**src/rtl/demux_buf.sv**
```systemverilog
// 1-to-NOUT valid/ready demux with one output register per channel; 1-cycle accept-to-valid latency, a stalled channel only blocks words aimed at it.
// Optional DEMUX_BROADCAST_EN: in_bcast loads every slot at once when all can accept.
module demux_buf #(
  parameter int WIDTH = 8,
  parameter int NOUT  = 4,
  parameter int SELW  = 2,
  parameter int CNTW  = 8
) (
  input  logic                  clk,
  input  logic                  rst_n,
  input  logic [WIDTH-1:0]      in_data,
  input  logic [SELW-1:0]       in_sel,
  input  logic                  in_bcast,
  input  logic                  in_valid,
  output logic                  in_ready,
  output logic [NOUT*WIDTH-1:0] out_data,
  output logic [NOUT-1:0]       out_valid,
  input  logic [NOUT-1:0]       out_ready,
  output logic [CNTW-1:0]       drop_cnt
);

  logic [31:0]     sel_ext;
  logic            sel_ok;
  logic [NOUT-1:0] sel_hit;
  logic [NOUT-1:0] slot_free;
  logic [NOUT-1:0] load;
  logic            route_rdy;
  logic            bcast;
  logic            in_fire;

`ifdef DEMUX_BROADCAST_EN
  assign bcast = in_bcast;
`else
  logic unused_bcast;
  assign unused_bcast = in_bcast;
  assign bcast        = 1'b0;
`endif

  assign sel_ext   = 32'(in_sel);
  assign sel_ok    = sel_ext < 32'(NOUT);
  assign slot_free = ~out_valid | out_ready;

  always_comb begin
    sel_hit = '0;
    for (int k = 0; k < NOUT; k++) begin
      sel_hit[k] = (sel_ext == 32'(k));
    end
  end

  // Out-of-range selects are always accepted so they can be discarded.
  assign route_rdy = sel_ok ? |(sel_hit & slot_free) : 1'b1;
  assign in_ready  = rst_n & (bcast ? &slot_free : route_rdy);
  assign in_fire   = in_valid & in_ready;
  assign load      = {NOUT{in_fire}} & ({NOUT{bcast}} | sel_hit);

  // A slot refilled on the same edge it drains stays full with the new word.
  always_ff @(posedge clk or negedge rst_n) begin
    if (!rst_n) begin
      out_valid <= '0;
      out_data  <= '0;
    end else begin
      for (int k = 0; k < NOUT; k++) begin
        if (load[k]) begin
          out_valid[k]               <= 1'b1;
          out_data[k*WIDTH +: WIDTH] <= in_data;
        end else if (out_ready[k]) begin
          out_valid[k] <= 1'b0;
        end
      end
    end
  end

  always_ff @(posedge clk or negedge rst_n) begin
    if (!rst_n) begin
      drop_cnt <= '0;
    end else if (in_fire && !bcast && !sel_ok && (drop_cnt != {CNTW{1'b1}})) begin
      drop_cnt <= drop_cnt + 1'b1;
    end
  end

endmodule

```
**config.mk**
```make
export PLATFORM = ihp-sg13g2
export DESIGN_NAME = demux_buf
export DESIGN_NICKNAME = d
export VERILOG_FILES = /design/src/rtl/demux_buf.sv
export SDC_FILE = /design/constraint.sdc
export NUM_CORES = 1
export LEC_CHECK = 0
export ABC_CLOCK_PERIOD_IN_PS = 1200
export BUFFER_PORTS_ARGS = -buffer_cell sg13g2_buf_4
export CORE_UTILIZATION = 48
export CTS_CLUSTER_SIZE = 4
export DETAILED_ROUTE_END_ITERATION = 12
export GPL_TIMING_DRIVEN = 0
export PLACE_DENSITY = 0.85
export SYNTH_ARGS = -nofsm -noshare
export SYNTH_HDL_FRONTEND = slang
export SYNTH_SLANG_ARGS = --single-unit
```
**constraint.sdc**
```tcl
create_clock -name clk -period 1.2 [get_ports clk]
set_input_delay 0.18 -clock clk [delete_from_list [all_inputs] [get_ports clk]]
set_output_delay 0.18 -clock clk [all_outputs]
set_load 0.02 [all_outputs]
```
# After elaboration in Yosys (flattened, before gate mapping)
# Index checks and enable logic that the tools add are counted.
[totals] register_bits=44 input_bits=18 output_inout_bits=45 elab_cells=39
[op_classes] n_addsub=1 n_lt_le_gt_ge=1 n_eq_ne=4 n_mux=9 n_bitwise=6 n_reduce_logical=9
[ops] op="$logic_not 32->1" n=1
[ops] op="$mux 1" n=9
[ops] op="$add 8x1->8 const B" n=1
[ops] op="$and 4x4->4" n=2
[ops] op="$ne 8x8->1 const B" n=1
[ops] op="$reduce_bool 2->1" n=4
[ops] op="$eq 2x2->1 const B" n=2
[ops] op="$not 4->4" n=1
[ops] op="$or 4x4->4" n=1
[ops] op="$reduce_or 4->1" n=1
[ops] op="$lt 2x3->1 const B" n=1
[ops] op="$and 1x1->1" n=2
[ops] op="$eq 2x1->1 const B" n=1
[ops] op="$logic_and 1x1->1" n=2
[ops] op="$logic_not 1->1" n=1

# Logic depth before layout (Yosys ltp)
# Gate-level depths: netlist of run 1.
[depth] word_depth=9 depth_mapped=4

# Least setup slack after synthesis of run 1
# OpenSTA, ideal clock, no wires.
[synth_path] kind="reg2reg" from="reg out_valid[0]" to="reg out_data[0]" setup_time_ps=122 arrival_time_ps=896 t_required_ps=1078 path_slack_ps=182 path_stages_with_launch=4 n_path_buf=0 synth_period_minus_slack_ps=1018 path_cell_list="dfrbpq_1 > nor2b_2 > nor4_2 > mux2_1"
[synth_between] elab_chain_len=8
[synth_lines] element="start: declaration" line_no="17" source="output logic [NOUT-1:0] out_valid,"
[synth_lines] element="start signal: assignment" line_no="59" source="out_valid <= '0;"
[synth_lines] element="start signal: indexed assignment" line_no="64" source="out_valid[k] <= 1'b1;"
[synth_lines] element="start signal: indexed assignment" line_no="67" source="out_valid[k] <= 1'b0;"
[synth_lines] element="$not 4->4" line_no="41" source="assign slot_free = ~out_valid | out_ready;"
[synth_lines] element="$or 4x4->4" line_no="41"
[synth_lines] element="$and 4x4->4" line_no="51" source="assign route_rdy = sel_ok ? |(sel_hit & slot_free) : 1'b1;"
[synth_lines] element="$reduce_or 4->1" line_no="51"
[synth_lines] element="$mux 1" line_no="51"
[synth_lines] element="$and 1x1->1" line_no="52" source="assign in_ready = rst_n & (bcast ? &slot_free : route_rdy);"
[synth_lines] element="$and 1x1->1" line_no="53" source="assign in_fire = in_valid & in_ready;"
[synth_lines] element="$and 4x4->4" line_no="54" source="assign load = {NOUT{in_fire}} & ({NOUT{bcast}} | sel_hit);"
[synth_lines] element="end signal: indexed assignment" line_no="65" source="out_data[k*WIDTH +: WIDTH] <= in_data;"
[synth_lines] element="end: declaration" line_no="16" source="output logic [NOUT*WIDTH-1:0] out_data,"
# No other way between the ends.
# A chain may end at the register's enable or synchronous reset.

# Final worst setup path of run 1
[layout_path] from="in rst_n" to="reg out_data[5]"
[layout_between] elab_chain_len=3
[layout_lines] element="start: declaration" line_no="10" source="input logic rst_n,"
[layout_lines] element="$and 1x1->1" line_no="52"
[layout_lines] element="$and 1x1->1" line_no="53"
[layout_lines] element="$and 4x4->4" line_no="54"
# No other way between the ends.

==> results of run 1 <==
Yosys cell counts:
master,instances
nand2_2,1
nor2b_2,2
nor4_2,2
nor3_2,1
mux2_1,33
buf_2,1
nand2b_1,3
a221oi_1,1
dfrbpq_1,36
nor2_1,1
inv_1,1
o21ai_1,2
or2_1,1
or2_2,1
or3_1,1
tielo,1
nor2b_1,2
nand2_1,1
buf_1,8
routing by layer:
metal	wire, um	GRT usage	vias up	share of wire
Metal4	7	0	0	0.0013
Metal1	-	-	528	-
Metal2	2898	0.1699	451	0.52
Metal5	0	0	-	0
Metal3	2674	0.1173	4	0.48
worst paths after layout:
path / from / end / slack, ns / depth (start not counted)
setup / recovery: rst_n / out_data[5] / 0.07 / 7
hold / removal: in_data[0] / out_data[16] / 0.16 / 2
setup reg to reg: out_valid[3] / out_data[29] / 0.19 / 5
hold reg to reg: out_data[17] / out_data[17] / 0.32 / 1
max in group asynchronous: rst_n / out_data[20] / 0.38 / 4
min in group asynchronous: rst_n / out_data[6] / 0.29 / 2
where the power goes:
part / switching [uW] / internal (uW) / total (uW)
Sequential: 95.8 / 1930 / 2020
Combinational: 302 / 387 / 689
Clock: 271 / 284 / 556
Total: 669 / 2600 / 3270
critical path: cells and delay by family:
family	cells	cell delay, ns
mux	1	0.17
buf+inv	4	0.55
simple gates	2	0.33
through the flow:
stage	util	power, uW	hold slack [ns]	TNS [ns]
final	0.7064	3268	0.1596	0
after global routing	0.7064	3395	0.1390	0
after CTS	0.7030	3293	0.1481	0
after detailed placement	0.6685	2731	0.3123	-11.30
after global placement	0.6562	2705	0.3112	-6.200
after floorplan	-	2312	0.2770	0
cells by family after synthesis:
| group | after synthesis |
|---|---|
| DFF | 36 |
| AOI/OAI and AO/OA | 3 |
| buffers and inverters | 10 |
| muxes | 33 |
| and+or+nand+nor | 16 |
| other | 1 |
sequential cells by signal (all words and copies together), names as in the netlist:
register,flops
out_valid,4
out_data,32
timing repair:
item / in CTS / in global routing
pin swaps: 1 / 1
setup endpoints to repair: 32 / 14
setup buffers: 1 / 1
resized for setup: 4 / 2
gates cloned: 0 / 0
final cells by class:
type | instances | area, sq um
sequential | 36 | 1764
fill | 229 | 1559
timing repair buffer | 64 | 883.6
multi-input combinational | 52 | 820.1
clock buffer | 9 | 130.6
buffer | 9 | 67.13
tie | 8 | 58.06
clock inverter | 4 | 21.77
inverter | 1 | 5.443
cells in the final DEF, fill, tap and decap left out, types with 2 or more instances in the layout:
cell and count:
nor2b_1 2, tielo 8, nand2b_1 3, mux2_1 33
o21ai_1 2, buf_4 64, nor2b_2 2, buf_2 3
nor4_2 2, dfrbpq_1 36, inv_1 5, buf_1 14
==> impl_results.md, run 1 <==
- CP required: 1.30 ns
- Worst-Margin Slew: 0.2286 ns
- PwrDens: 871.3 mW/mm^2
- Via density: 5.372
- Gr usage total: 0.07013
- CTS tree: built
- Share of cells above drive strength 1: 0.4098
- Root buf cell: buf_4
- Final instance area: 0.003750 sq mm
- Nets: 199
- Compound-Gate Fraction of Synth Area: 0.01226
- Largest net degree at the start of global routing: 9
- Simple-Gate Fraction of Synth Area: 0.07084
- Worst skew pair latency: 0.22 ns
- Max Cap Viol: 0
- N_taps: 0
- Post-layout minimum cycle time: 1.128 ns
- Longest Clk Path Bufs: 2
- Mean area per synthesized cell: 26.90 sq um
- Critical Path Source Type: input port
- Yosys warning count: 1
- Crit-path max cell delay: 0.20 ns
- Initial DRC Count: 43
- Max Slew Vio Count: 0
- DP Cell Count: 168
- Count of cell types in the netlist: 19
- Initial core utilization: 0.5017
- CTS Sinks: 36
- Hold crit path type: in -> reg
- Via Count: 983
- Post-synthesis xor/xnor area fraction: 0
- Antenna-violating nets left: 0
- I/O Buffers: 53
- CTS H-tree lvls: 3
- Die ar.: 0.01199 sq mm
- Pre-CTS setup slack: -0.4067 ns
- Status: finished clean
- Mux cell area share after synthesis: 0.2248
- Die X: 109.5 um
- Final number of hold-violating endpoints: 0
- First-pass GRT wire length: 8668 um
- Placement Cell Area: 0.003549 sq mm
- Router iterations before antenna repair: 3
- Post-Syn Area: 0.002664 sq mm
- Core Area: 0.005309 sq mm
- Largest family of logic cells by synthesized area: multiplexers
- Vias in the first global route: 1145
- Post-Syn Instances: 99
- Gpl congestion: 0.5740
- I/O Pins: 63
- Max-fanout violation count: 0
- Setup Crit Path Kind: in -> reg
- Layout area overhead: 40.80%
- Setup-failing EPs final: 0
- CP Capture Type: flip-flop
- CP max-delay cell: nor4_2
- Fin cells: 183
- Area share of the leading cell type in the synthesized netlist: 0.6621
- Final worst slack: 0.07191 ns
- FP Rows: 19
- Top cells by area, synth: dfrbpq_1, mux2_1, buf_1
- CP Max Fanout: 8
- Synthesized flop and latch total: 36
- Maximum clock rate: 886.5 MHz
- Slew Limit Headroom: 0.9088
- Pleak: 0.1304 uW
- Crit-path cells: buf_4, buf_1, buf_2, nand2_2, nor4_2, buf_4, mux2_1
- DRC: 0
- Initial antenna violation count: 0
- Clock transition at the registers of the reported paths: 0.04 ns
- Worst path most repeated cell: buf_4
- Drt total wl: 5581 um
- Fraction of the yosys area taken by sequential cells: 0.6621
- Remaining Overflow, GRT: 0
- Setup Skew: 0.002628 ns
- RSZ-0062 raised after global routing: false
- Drt wl/cell: 30.50 um
- Chip height: 109.5 um
- Worst vdd ir: 4234 uV
- Synth area leader: dfrbpq_1
- Tcrit/Tclk final: 0.9401
- TritonCTS Buffers: 9
- Post-detail-place hpwl: 4430 um
- Hold buffers post-CTS: 0
- Antenna Cells: 0
- Critical path data arrival time: 1.23 ns
Note: power is estimated with default switching activity, not from simulation.
==> run 2: changes to the inputs <==
--- a/config.mk
+++ b/config.mk
@@ -5,9 +5,10 @@
 export SDC_FILE = /design/constraint.sdc
 export NUM_CORES = 1
 export LEC_CHECK = 0
-export ABC_CLOCK_PERIOD_IN_PS = 1200
+export ABC_CLOCK_PERIOD_IN_PS = 1100
 export BUFFER_PORTS_ARGS = -buffer_cell sg13g2_buf_4
 export CORE_UTILIZATION = 48
+export CTS_CLUSTER_DIAMETER = 60
 export CTS_CLUSTER_SIZE = 4
 export DETAILED_ROUTE_END_ITERATION = 12
 export GPL_TIMING_DRIVEN = 0
==> constraint.sdc (replaced) <==
create_clock -name clk -period 1.1 [get_ports clk]
set_input_delay 0.165 -clock clk [delete_from_list [all_inputs] [get_ports clk]]
set_output_delay 0.165 -clock clk [all_outputs]
set_load 0.02 [all_outputs]
==> run 2 against run 1 <==
Critical path type is now reg -> out. Final area grew 2.0%. Sequential share of layout area decreased by 0.84 points. Power rose by 9.4%. Via count grew 2.7%. Wire length increased by 1.9%. Combinational power rose by 11%.
==> impl_results.md, run 2 (synthesis results as in run 1) <==
- Worst skew pair latency: 0.22 ns
- Status: finished clean
- FF-to-FF setup slack: 0.14 ns
- Via density: 5.372
- Setup Skew: 0.002453 ns
- Slew Limit Headroom: 0.9099
- First-pass GRT wire length: 8661 um
- CP Capture Type: output port
- Clock transition at the registers of the reported paths: 0.04 ns
- Share of cells above drive strength 1: 0.4149
- DRC: 0
- RSZ-0062 raised after global routing: true
- DP Cell Count: 168
- Gr usage total: 0.07005
- Antenna-violating nets left: 0
- Antenna Cells: 0
- Largest net degree at the start of global routing: 9
- PwrDens: 934.6 mW/mm^2
- Max-fanout violation count: 0
- Via Count: 1010
- Sw Share: 0.2051
- Initial DRC Count: 31
- Setup Crit Path Kind: reg -> out
- Layout area overhead: 43.66%
- Final number of hold-violating endpoints: 0
- Worst setup endpoint: in_ready
- Setup TNS: 0 ns
- Critical Path Source Type: flip-flop
- Root buf cell: buf_4
- Drt total wl: 5686 um
- Hold crit path type: in -> reg
- Worst vdd ir: 4626 uV
- Vias in the first global route: 1157
- Post-detail-place hpwl: 4430 um
- FP Rows: 19
- I/O Pins: 63
- Highest-count cells in the layout ignoring fill and taps: buf_4, dfrbpq_1, mux2_1
- Max Cap Viol: 0
- Final instance area: 0.003827 sq mm
- Die ar.: 0.01199 sq mm
- CP max-delay cell: dfrbpq_2
- Tot Pwr: 3576 uW
- Largest register FFs: 32
- N_taps: 0
- Router iterations before antenna repair: 4
- Stages on worst setup path: 4
- Maximum clock rate: 914.4 MHz
- Nets: 204
- Clk network pwr share: 0.169
- R2R depth: 5
- Remaining Overflow, GRT: 0
- Critical R2R Capture: out_data[25]
- Tcrit/Tclk final: 0.9942
- Share of power burned in combinational logic: 0.213
- Setup-failing EPs final: 0
- Pre-CTS setup slack: -0.4917 ns
- Longest Clk Path Bufs: 2
- Fin cells: 188
- Largest register by flop count: out_data
- TritonCTS Buffers: 9
- Most common cell after layout, fill and taps aside: buf_4
- Gpl congestion: 0.5740
- Worst-Margin Slew: 0.2258 ns
- Critical Path Source: out_valid[3]
- CP required: 0.94 ns
- Post-layout minimum cycle time: 1.094 ns
- Switch Pwr: 733.6 uW
- Critical path data arrival time: 0.93 ns
- Chip height: 109.5 um
- Int Pwr: 2843 uW
- Crit-path cells: nor2b_2, mux2_1, a221oi_1, buf_4
- Reg power frac: 0.617
- CTS Sinks: 36
- Initial antenna violation count: 0
- Final worst slack: 0.006379 ns
- Crit-path max cell delay: 0.18 ns
- Max Slew Vio Count: 0
- I/O Buffers: 53
- Fill cells: 224
- Largest regs: out_data (32), out_valid (4)
- CTS H-tree lvls: 3
- CP Max Fanout: 3
- Worst path top cell family by delay: flip-flops
- Pleak: 0.1273 uW
- Die X: 109.5 um
- Placement Cell Area: 0.003549 sq mm
- Initial core utilization: 0.5017
- CTS tree: built
- WP buf/inv: 1
- R2r startpoint: out_valid[3]
- Drt wl/cell: 30.24 um
- Core Area: 0.005309 sq mm
## run 2: changes by cell type in the layout (fill, tap and decap cells not counted), sizes merged
| cell | delta |
|---|---|
| buf | +5 |
## run 2: per-layer routing
metal   GRT usage  vias to the layer above  wire length [um]
Metal1          -                      538                 -
Metal2     0.1687                      466              2958
Metal3     0.1179                        6              2708
Metal4          0                        0                19
Metal5          0                        -                 0
## run 2: power by group through the flow
stage,Clock (uW),Combinational (uW),Sequential [uW]
after floorplan,0,177,2350
after global placement,0,738,2210
after detailed placement,0,752,2230
after CTS,624,763,2210
after global routing,680,809,2230
final,605,763,2210
## run 2: area by class of cell
cell class	instances	area [sq um]	area share
buffer	9	67.13	0.01754
clock buffer	9	130.6	0.03414
clock inverter	4	21.77	0.005690
inverter	1	5.443	0.001422
multi-input combinational	52	823.7	0.2153
sequential	36	1767	0.4618
tie	8	58.06	0.01517
timing repair buffer	69	952.6	0.2489
## run 2: repair_timing
| action | CTS | global route |
|---|---|---|
| resized for setup | 7 | 6 |
| hold buffers | 0 | 0 |
| setup buffers | 2 | 5 |
| pin swaps | 3 | 3 |
| endpoints found under the setup margin | 33 | 23 |
## run 2: worst min path at each step
stage / startpoint / end / cells after the start
final: in_data[0] / out_data[16] / 2
after global routing: in_data[2] / out_data[18] / 2
after CTS: in_data[0] / out_data[16] / 2
after detailed placement: out_data[26] / out_data[26] / 1
after global placement: out_data[1] / out_data[1] / 1
after floorplan: rst_n / out_data[0] / 0
## run 2: through the flow
step	hold slack [ns]	util
final	0.1453	0.7208
after global routing	0.1240	0.7208
after CTS	0.1331	0.7075
after detailed placement	0.3123	0.6685
after global placement	0.3112	0.6562
after floorplan	0.2620	-
## run 2: worst reg2reg max path, stage by stage (launching register included)
cell	delay (ns)
dfrbpq_2	0.19
nor2b_2	0.12
or3_1	0.10
buf_2	0.07
buf_2	0.16
mux2_1	0.20
==> run 3: changes to the inputs <==
==> config.mk (replaced) <==
export PLATFORM = ihp-sg13g2
export DESIGN_NAME = demux_buf
export DESIGN_NICKNAME = d
export VERILOG_FILES = /design/src/rtl/demux_buf.sv
export SDC_FILE = /design/constraint.sdc
export NUM_CORES = 1
export LEC_CHECK = 0
export ABC_CLOCK_PERIOD_IN_PS = 1300
export BUFFER_PORTS_ARGS = -buffer_cell sg13g2_buf_4
export CORE_UTILIZATION = 52
export CTS_CLUSTER_DIAMETER = 60
export CTS_CLUSTER_SIZE = 4
export DETAILED_ROUTE_END_ITERATION = 12
export GPL_TIMING_DRIVEN = 0
export PLACE_DENSITY = 0.91
export SYNTH_ARGS = -nofsm -noshare
export SYNTH_HDL_FRONTEND = slang
export SYNTH_SLANG_ARGS = --single-unit
==> constraint.sdc (replaced) <==
create_clock -name clk -period 1.3 [get_ports clk]
set_input_delay 0.195 -clock clk [delete_from_list [all_inputs] [get_ports clk]]
set_output_delay 0.195 -clock clk [all_outputs]
set_load 0.02 [all_outputs]
==> run 3 against run 2 <==
Global-route usage increased by 0.086 points. Clock-buffer cell count unchanged. Clock skew about the same. Die area decreased by 5.3%. Via count decreased by 1.5%. Critical path depth increased by 3. Worst setup slack improved by 0.055 ns. Sequential cell count unchanged. Hold slack improved by 0.035 ns. Sequential share of layout area increased by 0.91 points. Power decreased by 16%.
==> impl_results.md, run 3 (synthesis results as in run 1) <==
- Pleak: 0.1042 uW
- Critical path data arrival time: 1.34 ns
- Layout area overhead: 40.60%
- CP max-delay cell: buf_2
- Drt wl/cell: 30.25 um
- WHS: 0.1798 ns
- Setup TNS: 0 ns
- Worst vdd ir: 3599 uV
- Clock transition at the registers of the reported paths: 0.04 ns
- CP Capture Type: flip-flop
- Worst-Margin Slew: 0.2325 ns
- Initial antenna violation count: 0
- First-pass GRT wire length: 8236 um
- Share of cells above drive strength 1: 0.4176
- Metal4 WL: 52 um
- Maximum clock rate: 807.4 MHz
- CP required: 1.40 ns
- Longest Clk Path Bufs: 2
- Gr usage total: 0.07091
- Root buf cell: buf_4
- Initial core utilization: 0.5511
- Critical Path Source Type: input port
- Gpl congestion: 0.5024
- CTS Sinks: 36
- Antenna-violating nets left: 0
- Max Slew Vio Count: 0
- Post-layout minimum cycle time: 1.239 ns
- Vias in the first global route: 1083
- Worst skew pair latency: 0.21 ns
- Final number of hold-violating endpoints: 0
- Metal3 WL: 2420 um
- Antenna Cells: 0
- Drt total wl: 5505 um
- Crit-path max cell delay: 0.23 ns
- Pre-CTS setup slack: -0.6318 ns
- Sw Share: 0.2029
- Stages on worst setup path: 7
- CTS tree: built
- FP Rows: 18
- Crit-path cells: buf_4, buf_4, buf_2, nand2_2, nor4_2, buf_2, mux2_1
- N_taps: 0
- Most common cell after layout, fill and taps aside: buf_4
- Post-detail-place hpwl: 4449 um
- Largest register by flop count: out_data
- DP Cell Count: 168
- Int Pwr: 2399 uW
- Die X: 106.6 um
- TritonCTS Buffers: 9
- Status: finished clean
- Metal2 wire length: 3033 um
- Core Area: 0.004834 sq mm
- Setup-failing EPs final: 0
- Largest register FFs: 32
- Nets: 198
- Final worst slack: 0.06144 ns
- Switch Pwr: 610.8 uW
- DRC: 0
- Clk network pwr share: 0.170
- Die ar.: 0.01136 sq mm
- Chip height: 106.6 um
- I/O Pins: 63
- Remaining Overflow, GRT: 0
- Reg power frac: 0.619
- Tcrit/Tclk final: 0.9527
- Largest net degree at the start of global routing: 9
- Largest regs: out_data (32), out_valid (4)
- PwrDens: 803.7 mW/mm^2
- Router iterations before antenna repair: 4
- CP Max Fanout: 8
- I/O Buffers: 53
- WP buf/inv: 4
- R2R depth: 5
- Setup Skew: 0.002644 ns
- Slew Limit Headroom: 0.9073
- Hold buffers post-CTS: 0
- Hold crit path type: in -> async
- Via Count: 995
- Share of power burned in combinational logic: 0.211
- RSZ-0062 raised after global routing: false
- Max Cap Viol: 0
- Max-fanout violation count: 0
- CTS H-tree lvls: 3
- Setup Crit Path Kind: in -> reg
- Fin cells: 182
- Via density: 5.467
- Initial DRC Count: 35
- Worst path top cell family by delay: buffers and inverters
- Highest-count cells in the layout ignoring fill and taps: buf_4, dfrbpq_1, mux2_1
## run 3: cell types whose count changed in the layout (fill, tap and decap cells not counted), sizes merged
cell	delta
buf	-6
## run 3: worst paths after layout
| path | start | end | slack (ns) |
|---|---|---|---|
| hold reg to reg | out_data[12] | out_data[12] | 0.32 |
| min in group clk | in_data[0] | out_data[0] | 0.18 |
| hold / removal | rst_n | out_data[9] | 0.18 |
| setup reg to reg | out_valid[3] | out_data[30] | 0.25 |
| setup / recovery | rst_n | out_data[5] | 0.06 |
| max in group asynchronous | rst_n | out_data[24] | 0.58 |
## run 3: what timing repair did
item	in CTS	in global routing
hold endpoints to repair	0	0
setup buffers	2	0
resized for setup	6	1
setup endpoints to repair	36	2
pin swaps	2	0
## run 3: through the flow
step / util / instance area (sq um) / power, uW
global placement: 0.7207 / 3484 / 2493
global route: 0.7748 / 3745 / 3116
floorplan: - / 2714 / 2135
CTS: 0.7744 / 3743 / 3029
detailed placement: 0.7342 / 3549 / 2518
finish: 0.7748 / 3745 / 3010
## run 3: worst register-to-register path: cells and delay by family, from the launching register on
family                 cells  stage delay (ns)
AND/OR/NAND/NOR            2             0.30
buffers and inverters      2             0.25
multiplexers               1             0.20
flip-flops                 1             0.19
## run 3: power by group through the flow
stage	registers, uW	clock network [uW]	logic, uW
2_1_floorplan	1980	0	150
3_3_place_gp	1870	0	622
3_5_place_dp	1880	0	639
4_1_cts	1870	519	644
5_1_grt	1880	559	673
6_report	1860	510	636
## run 3: area by class of cell
type | instances | area (sq um)
buffer | 9 | 67.13
timing repair buffer | 63 | 878.2
clock buffer | 9 | 130.6
tie | 8 | 58.06
inverter | 1 | 5.443
clock inverter | 4 | 21.77
fill | 181 | 1089
multi-input combinational | 52 | 820.1
sequential | 36 | 1764
## run 3: routing by layer
layer   part of all wire  GRT usage
Metal3              0.44     0.1051
Metal2              0.55     0.1889
Metal4            0.0094          0
Metal5                 0          0
